===== src/rtl/poly_sum_pkg.sv =====
// Shared defaults and FSM encoding for the polyphase FIR output summer.
// Also used by the bank instances and the filter top.
package poly_sum_pkg;

  localparam int M_DEFAULT              = 20;
  localparam int INTERNAL_WIDTH_DEFAULT = 35;
  localparam int OUTPUT_WIDTH_DEFAULT   = 16;
  localparam int SHIFT_DEFAULT          = 16;

  typedef enum logic [1:0] {
    ST_IDLE  = 2'd0,
    ST_SUM   = 2'd1,
    ST_ROUND = 2'd2,
    ST_SAT   = 2'd3
  } state_t;

endpackage


===== src/rtl/poly_sum_round_sat.sv =====
// Combinational round-half-up shift of the accumulator, plus a separate clamp of
// the registered rounded value to the signed output range with a clip flag.
module round_sat #(
  parameter int AW           = 40,
  parameter int SHIFT        = 16,
  parameter int OUTPUT_WIDTH = 16,
  parameter int RW           = AW + 1 - SHIFT
) (
  input  logic signed [AW-1:0]           i_acc,
  output logic signed [RW-1:0]           o_rnd,
  input  logic signed [RW-1:0]           i_rnd,
  output logic signed [OUTPUT_WIDTH-1:0] o_dout,
  output logic                           o_clip
);

  localparam logic signed [AW:0]   HALF  = (AW + 1)'(1) << (SHIFT - 1);
  localparam logic signed [RW-1:0] MAX_V = RW'((64'sd1 <<< (OUTPUT_WIDTH - 1)) - 64'sd1);
  localparam logic signed [RW-1:0] MIN_V = ~MAX_V;

  logic signed [AW:0] w_sum;

  // One guard bit keeps the +half from wrapping; >>> makes ties round toward +inf.
  assign w_sum = $signed({i_acc[AW-1], i_acc}) + HALF;
  assign o_rnd = RW'(w_sum >>> SHIFT);

  always_comb begin
    // NOTE: every output gets a default before the branches, otherwise a latch is inferred.
    o_dout = i_rnd[OUTPUT_WIDTH-1:0];
    o_clip = 1'b0;
    if (i_rnd > MAX_V) begin
      o_dout = OUTPUT_WIDTH'(MAX_V);
      o_clip = 1'b1;
    end else if (i_rnd < MIN_V) begin
      o_dout = OUTPUT_WIDTH'(MIN_V);
      o_clip = 1'b1;
    end
  end

endmodule


===== src/rtl/poly_sum.sv =====
// Snapshots all bank partial sums once per output period, sums them serially
// with one adder, then rounds and saturates to a single valid-qualified sample.
module poly_sum
  import poly_sum_pkg::*;
#(
  parameter int M              = M_DEFAULT,
  parameter int INTERNAL_WIDTH = INTERNAL_WIDTH_DEFAULT,
  parameter int OUTPUT_WIDTH   = OUTPUT_WIDTH_DEFAULT,
  parameter int SHIFT          = SHIFT_DEFAULT
) (
  input  logic                          clk,
  input  logic                          rst,
  input  logic                          clk_2mhz_pos_en,
  input  logic [M*INTERNAL_WIDTH-1:0]   bank_dout,
  output logic [OUTPUT_WIDTH-1:0]       dout,
  output logic                          dout_valid,
  output logic                          sat,
  output logic                          overrun
);

  localparam int AW   = INTERNAL_WIDTH + $clog2(M);
  localparam int RW   = AW + 1 - SHIFT;
  localparam int IDXW = (M > 1) ? $clog2(M) : 1;
  localparam logic [IDXW-1:0] LAST_IDX = IDXW'(M - 1);

  state_t r_state;
  state_t w_next;

  logic [M*INTERNAL_WIDTH-1:0]     r_snap;
  logic signed [AW-1:0]            r_acc;
  logic [IDXW-1:0]                 r_idx;
  logic signed [RW-1:0]            r_rnd;
  logic [OUTPUT_WIDTH-1:0]         r_dout;
  logic                            r_dout_valid;
  logic                            r_sat;
  logic                            r_overrun;

  logic signed [INTERNAL_WIDTH-1:0] w_bank;
  logic signed [AW-1:0]             w_bank_ext;
  logic signed [RW-1:0]             w_rnd;
  logic signed [OUTPUT_WIDTH-1:0]   w_clamped;
  logic                             w_clip;

  assign w_bank     = r_snap[r_idx*INTERNAL_WIDTH +: INTERNAL_WIDTH];
  assign w_bank_ext = AW'(w_bank);

  round_sat #(
    .AW           (AW),
    .SHIFT        (SHIFT),
    .OUTPUT_WIDTH (OUTPUT_WIDTH),
    .RW           (RW)
  ) u_round_sat (
    .i_acc  (r_acc),
    .o_rnd  (w_rnd),
    .i_rnd  (r_rnd),
    .o_dout (w_clamped),
    .o_clip (w_clip)
  );

  always_ff @(posedge clk) begin
    if (rst) r_state <= ST_IDLE;
    else     r_state <= w_next;
  end

  always_comb begin
    w_next = r_state;
    unique case (r_state)
      ST_IDLE:  if (clk_2mhz_pos_en) w_next = ST_SUM;
      ST_SUM:   if (r_idx == LAST_IDX) w_next = ST_ROUND;
      ST_ROUND: w_next = ST_SAT;
      ST_SAT:   w_next = ST_IDLE;
      default:  w_next = ST_IDLE;
    endcase
  end

  always_ff @(posedge clk) begin
    // NOTE: the snapshot is reset along with the rest; it is a plain register, not a RAM.
    if (rst) begin
      r_snap       <= '0;
      r_acc        <= '0;
      r_idx        <= '0;
      r_rnd        <= '0;
      r_dout       <= '0;
      r_dout_valid <= 1'b0;
      r_sat        <= 1'b0;
      r_overrun    <= 1'b0;
    end else begin
      // NOTE: non-blocking so every register samples the pre-edge values of the others.
      r_dout_valid <= 1'b0;
      r_sat        <= 1'b0;
      if (clk_2mhz_pos_en && r_state != ST_IDLE) r_overrun <= 1'b1;
      unique case (r_state)
        ST_IDLE: begin
          if (clk_2mhz_pos_en) begin
            r_snap <= bank_dout;
            r_acc  <= '0;
            r_idx  <= '0;
          end
        end
        ST_SUM: begin
          r_acc <= r_acc + w_bank_ext;
          r_idx <= (r_idx == LAST_IDX) ? '0 : r_idx + 1'b1;
        end
        ST_ROUND: r_rnd <= w_rnd;
        ST_SAT: begin
          r_dout       <= w_clamped;
          r_dout_valid <= 1'b1;
          r_sat        <= w_clip;
        end
        default: ;
      endcase
    end
  end

  assign dout       = r_dout;
  assign dout_valid = r_dout_valid;
  assign sat        = r_sat;
  assign overrun    = r_overrun;

endmodule


===== config.mk =====
export PLATFORM = ihp-sg13g2
export DESIGN_NAME = poly_sum
export DESIGN_NICKNAME = d
export VERILOG_FILES = /design/src/rtl/poly_sum_pkg.sv /design/src/rtl/poly_sum_round_sat.sv /design/src/rtl/poly_sum.sv
export SDC_FILE = /design/constraint.sdc
export NUM_CORES = 2
export LEC_CHECK = 0
export BUFFER_PORTS_ARGS = -buffer_cell sg13g2_buf_1
export CORE_MARGIN = 20
export CORE_UTILIZATION = 45
export CTS_BUF_LIST = sg13g2_buf_4 sg13g2_buf_8
export CTS_CLUSTER_SIZE = 4
export DETAILED_ROUTE_END_ITERATION = 7
export PLACE_DENSITY = 0.72
export SLEW_MARGIN = 20
export SYNTH_ARGS = -nofsm -noshare
export SYNTH_HDL_FRONTEND = slang
export SYNTH_SLANG_ARGS = --single-unit

===== constraint.sdc =====
create_clock -name clk -period 6.65 [get_ports clk]
set_input_delay 1.33 -clock clk [delete_from_list [all_inputs] [get_ports clk]]
set_output_delay 1.33 -clock clk [all_outputs]
set_load 0.1 [all_outputs]

==> parameters.txt <==
Parameter                              Value

Critical path
  Worst Setup Path Type ... reg -> reg
  Most common cell type on the critical path ... sg13g2_buf_1
  Required time worst endpoint ... ~7 ns
  Crit path launch ... r_idx[0]
  Type of element capturing the critical path ... flop
  Largest stage delay, worst path ... 0.39 ns
  Series of cell instances along the critical path ... buf_1, buf_1, buf_1, buf_1, mux4_1, mux2_1, nand2_1, nand3_1, a22oi_1, nand3b_1, nor4_2, nand4_1, nor2_1, a221oi_1, nor2_1, mux2_1, a21o_1, a21o_1
  Launching element type of the critical path ... flop
  R2R setup slack ... between 2 and 2.5 ns
  Crit path DAT ... between 4 and 5 ns
  Worst r2r src ... r_idx[0]
  R2R depth ... 18
  Crit-path slowest cell ... sg13g2_buf_1
  Endpoint of the most critical register-to-register path ... r_acc[39]
  Crit Path Max Fanout ... 8

Synth
  Share of the yosys chip area belonging to registers ... between 40 and 50%
  Per-instance average area after synthesis ... roughly 17 sq um
  Number of warnings reported in the yosys synthesis log ... 1
  Number of different library cells in the post-synthesis netlist ... 44
  Synth Instances ... 4690
  Total standard cell area after synthesis ... a little under 80000 sq um
  Number of synthesized register bits ... about 790
  Commonest register cell after synthesis ... sg13g2_dfrbpq_1

Detailed routing
  Remaining number of nets flagged by the antenna check after routing ... 0
  WL Metal2 ... 107000 microns
  Routed wl Metal4 ... approximately 11000 microns
  Final wirelength ... ~210000 microns
  Drt pass-1 iters ... 5
  Total DRC errors in the routed layout ... 0
  Post-detailed-route wirelength per cell ... around 32 microns
  Highest signal layer in the routed design ... Metal5
  Total via count in the routed design ... between 30000 and 40000
  Average via count per standard cell ... between 5 and 6
  Amount of wire on Metal3 after detailed routing ... just over 90000 microns
  Drt first-iter violations ... 2765

Worst hold path
  Worst min-delay path endpoint ... r_snap[246]
  Number of cells on the worst hold path ... 2
  Start point of the worst min-delay path ... r_snap[246]
  Worst hold path type ... reg -> reg

Cells and area
  Fin nets ... approximately 7200
  Antenna diode instance count ... 0
  Total non-filler cell area in the finished layout ... 93300 sq um
  Synth-to-Final Area Change ... 20.1%
  Share of cells above drive strength 1 ... under 10%
  Share of the core filled with cells in the final layout ... between 50% and 60%

Timing
  Number of failing setup endpoints in the final timing report ... 0
  Period minus WS final ... around 4.4 ns
  Final count of pins violating max slew ... 0
  Relative slew slack ... between 70 and 80%
  Worst-margin pin slew ... ~0.70 ns
  Setup TNS ... 0 ns
  Worst setup margin ... approximately 2.3 ns
  Maximum operating frequency ... 228 MHz
  Setup clock skew after layout ... around 0.022 ns
  Final critical-path share of the clock period ... between 60% and 70%
  Max-fanout violation count ... 1
  RSZ-0062 raised after global routing ... no
  Final-report hold violation count ... 0

Floorplanning
  Core Rows ... about 110
  Area of the die ... around 210000 sq um
  Initial cell density of the core ... between 40% and 50%
  Number of tap cells inserted ... 0
  Placeable core region ... between 150000 and 200000 sq um
  Die extent in x ... around 460 microns
  Io pins ... 722
  Overall die height ... about 460 microns

Clocking
  Cell at the root of the clock tree ... sg13g2_buf_8
  Latest clock arrival within the worst-skew pair ... ~0.48 ns
  Hold Buf Count CTS ... 0
  TritonCTS clock tree ... built
  CTS max path bufs ... 4
  Clock net sink count ... just under 800
  Count of cells resized by post-cts repair ... 0
  # Post-CTS Setup Buffers ... 0
  CTS Buf Count ... around 250
  Reg clk slew, reported paths ... around 0.030 ns
  Maximum level of the CTS H-tree ... 5

Global route
  Vias in the first global route ... approximately 38000
  Number of antenna violations at the first check in global routing ... 2
  Total overflow reported by the global router ... 0
  Global routing usage summed across all routing layers ... between 10% and 20%
  Largest net degree at the start of global routing ... 17
  First-pass GRT wire length ... about 300000 microns

Power
  Power density of the placed cells ... approximately 130 nW/um^2
  Worst-case vdd ir drop ... roughly 6800 uV
  Reported leakage power ... approximately 5300 nW

Place
  Area of placed instances ... about 87000 sq um
  Count of buffers from port buffering ... 721
  Pre-CTS WS ... 2.33 ns
  DPL Wire Length ... around 180000 microns
  Routability congestion estimate from global placement ... roughly 0.6

Outcome
  Violated checks ... max-fanout violations
  Run status ... finished, violations left

Flow run
  Maxcap violations ... 0
## sequential cells by signal, indices dropped and copies added (netlist names)
register	flops
r_snap	700
r_acc	40
r_rnd	25
dout	16
r_idx	5
r_state	2
dout_valid	1
overrun	1
sat	1
## synth_stat cells, types with 4 or more instances
| master | number | area share (%) |
|---|---|---|
| sg13g2_nand2_1 | 1514 | 14 |
| sg13g2_dfrbpq_1 | 791 | 50 |
| sg13g2_a21oi_1 | 765 | 8.9 |
| sg13g2_buf_1 | 345 | 3.2 |
| sg13g2_nor2_1 | 227 | 2.1 |
| sg13g2_mux2_1 | 137 | 3.2 |
| sg13g2_mux4_1 | 127 | 6.2 |
| sg13g2_o21ai_1 | 126 | 1.5 |
| sg13g2_nor3_1 | 52 | 0.61 |
| sg13g2_nand3_1 | 50 | 0.58 |
| sg13g2_a22oi_1 | 46 | 0.64 |
| sg13g2_buf_2 | 44 | 0.51 |
| sg13g2_xnor2_1 | 44 | 0.82 |
| sg13g2_inv_1 | 40 | 0.28 |
| sg13g2_buf_8 | 36 | 1.1 |
| sg13g2_a21o_1 | 28 | 0.46 |
| sg13g2_a221oi_1 | 27 | 0.50 |
| sg13g2_and2_1 | 27 | 0.32 |
| sg13g2_nand4_1 | 26 | 0.36 |
| sg13g2_buf_4 | 25 | 0.47 |
| sg13g2_nand2b_1 | 22 | 0.26 |
| sg13g2_or4_1 | 22 | 0.41 |
| sg13g2_and3_1 | 19 | 0.31 |
| sg13g2_nor2b_1 | 18 | 0.21 |
| sg13g2_buf_16 | 17 | 0.99 |
| sg13g2_or2_1 | 15 | 0.18 |
| sg13g2_xor2_1 | 15 | 0.28 |
| sg13g2_nor4_1 | 13 | 0.18 |
| sg13g2_nor4_2 | 11 | 0.31 |
| sg13g2_nand3b_1 | 9 | 0.15 |
| sg13g2_nor3_2 | 9 | 0.19 |
| sg13g2_or3_1 | 7 | 0.11 |
| sg13g2_nor2_2 | 6 | 0.084 |
| sg13g2_a21oi_2 | 5 | 0.093 |
| sg13g2_and4_1 | 4 | 0.075 |
| sg13g2_nand2_2 | 4 | 0.056 |
| sg13g2_nand2b_2 | 4 | 0.075 |
| sg13g2_nor2b_2 | 4 | 0.065 |
## per-stage QoR
step	instances	hold slack, ns	power [W]
after global placement	6224	0.286	0.00796
final	6478	0.296	0.0123
after floorplan	5480	0.277	0.00760
after global routing	6478	0.307	0.0126
after detailed placement	6224	0.290	0.00799
after CTS	6478	0.297	0.0123
## layout by cell type (no fill, tap or decap), types with 11 or more instances in the layout
| cell | instances |
|---|---|
| sg13g2_nor2_1 | 227 |
| sg13g2_nand2_1 | 1514 |
| sg13g2_and2_1 | 27 |
| sg13g2_a22oi_1 | 46 |
| sg13g2_dfrbpq_1 | 791 |
| sg13g2_xnor2_1 | 44 |
| sg13g2_a21o_1 | 28 |
| sg13g2_buf_1 | 1209 |
| sg13g2_mux2_1 | 137 |
| sg13g2_nor4_1 | 13 |
| sg13g2_nor4_2 | 11 |
| sg13g2_a21oi_1 | 765 |
| sg13g2_nand4_1 | 26 |
| sg13g2_inv_1 | 41 |
| sg13g2_mux4_1 | 127 |
| sg13g2_a221oi_1 | 27 |
| sg13g2_nor3_1 | 52 |
| sg13g2_nor2b_1 | 18 |
| sg13g2_buf_8 | 253 |
| sg13g2_and3_1 | 19 |
| sg13g2_o21ai_1 | 126 |
| sg13g2_nand3_1 | 50 |
| sg13g2_or2_1 | 15 |
| sg13g2_tiehi | 791 |
| sg13g2_nand2b_1 | 22 |
| sg13g2_xor2_1 | 15 |
| sg13g2_or4_1 | 22 |
## layout make-up
type,count,area (sq um)
Sequential cell,791,38800
Timing Repair Buffer,1211,8790
Inverter,41,225
Tie cell,791,5740
Clock buffer,253,5970
Fill cell,9502,77800
Multi-Input combinational cell,3390,33800
Clock inverter,1,5.44
## worst max path at each step
stage	to	slack, ns
after CTS	r_acc[39]	2.31
final	r_acc[39]	2.27
after detailed placement	r_acc[37]	2.33
after floorplan	r_acc[37]	3.95
after global placement	r_acc[36]	2.44
after global routing	r_acc[39]	2.00
## cell families (layout without fill, tap and decap cells)
kind of cell              Yosys count  after routing  share of synthesized area [%]
other                               1            791                        0.00934
xor gates and xnor gates           59             59                           1.10
AOI/OAI and AO/OA                1000           1000                           12.2
DFF                               791            791                           49.9
and+or+nand+nor                  2067           2067                           20.9
buffers and inverters             508           1506                           6.58
muxes                             264            264                           9.43
## where the power goes
part	total [W]	internal [W]	switching, W
clock	0.00433	0.00278	0.00155
combinational	0.00107	0.000416	0.000651
sequential	0.00690	0.00678	0.000114
total	0.0123	0.00998	0.00231
## worst max-delay path, delay by kind of cell (launching register included)
family	cells	cell delay, ns
buffers and inverters	4	1.41
AND/OR/NAND/NOR	7	1.33
multiplexers	3	0.77
AO/OA/AOI/OAI	4	0.52
flip-flops	1	0.22
## metal layers
metal | vias up | global-route usage (%)
Metal4 | 14 | 0.608
Metal5 | - | 0
Metal2 | 17917 | 30.9
Metal1 | 19350 | -
Metal3 | 1222 | 20.1
No activity file was read; power rests on OpenSTA's default activity.
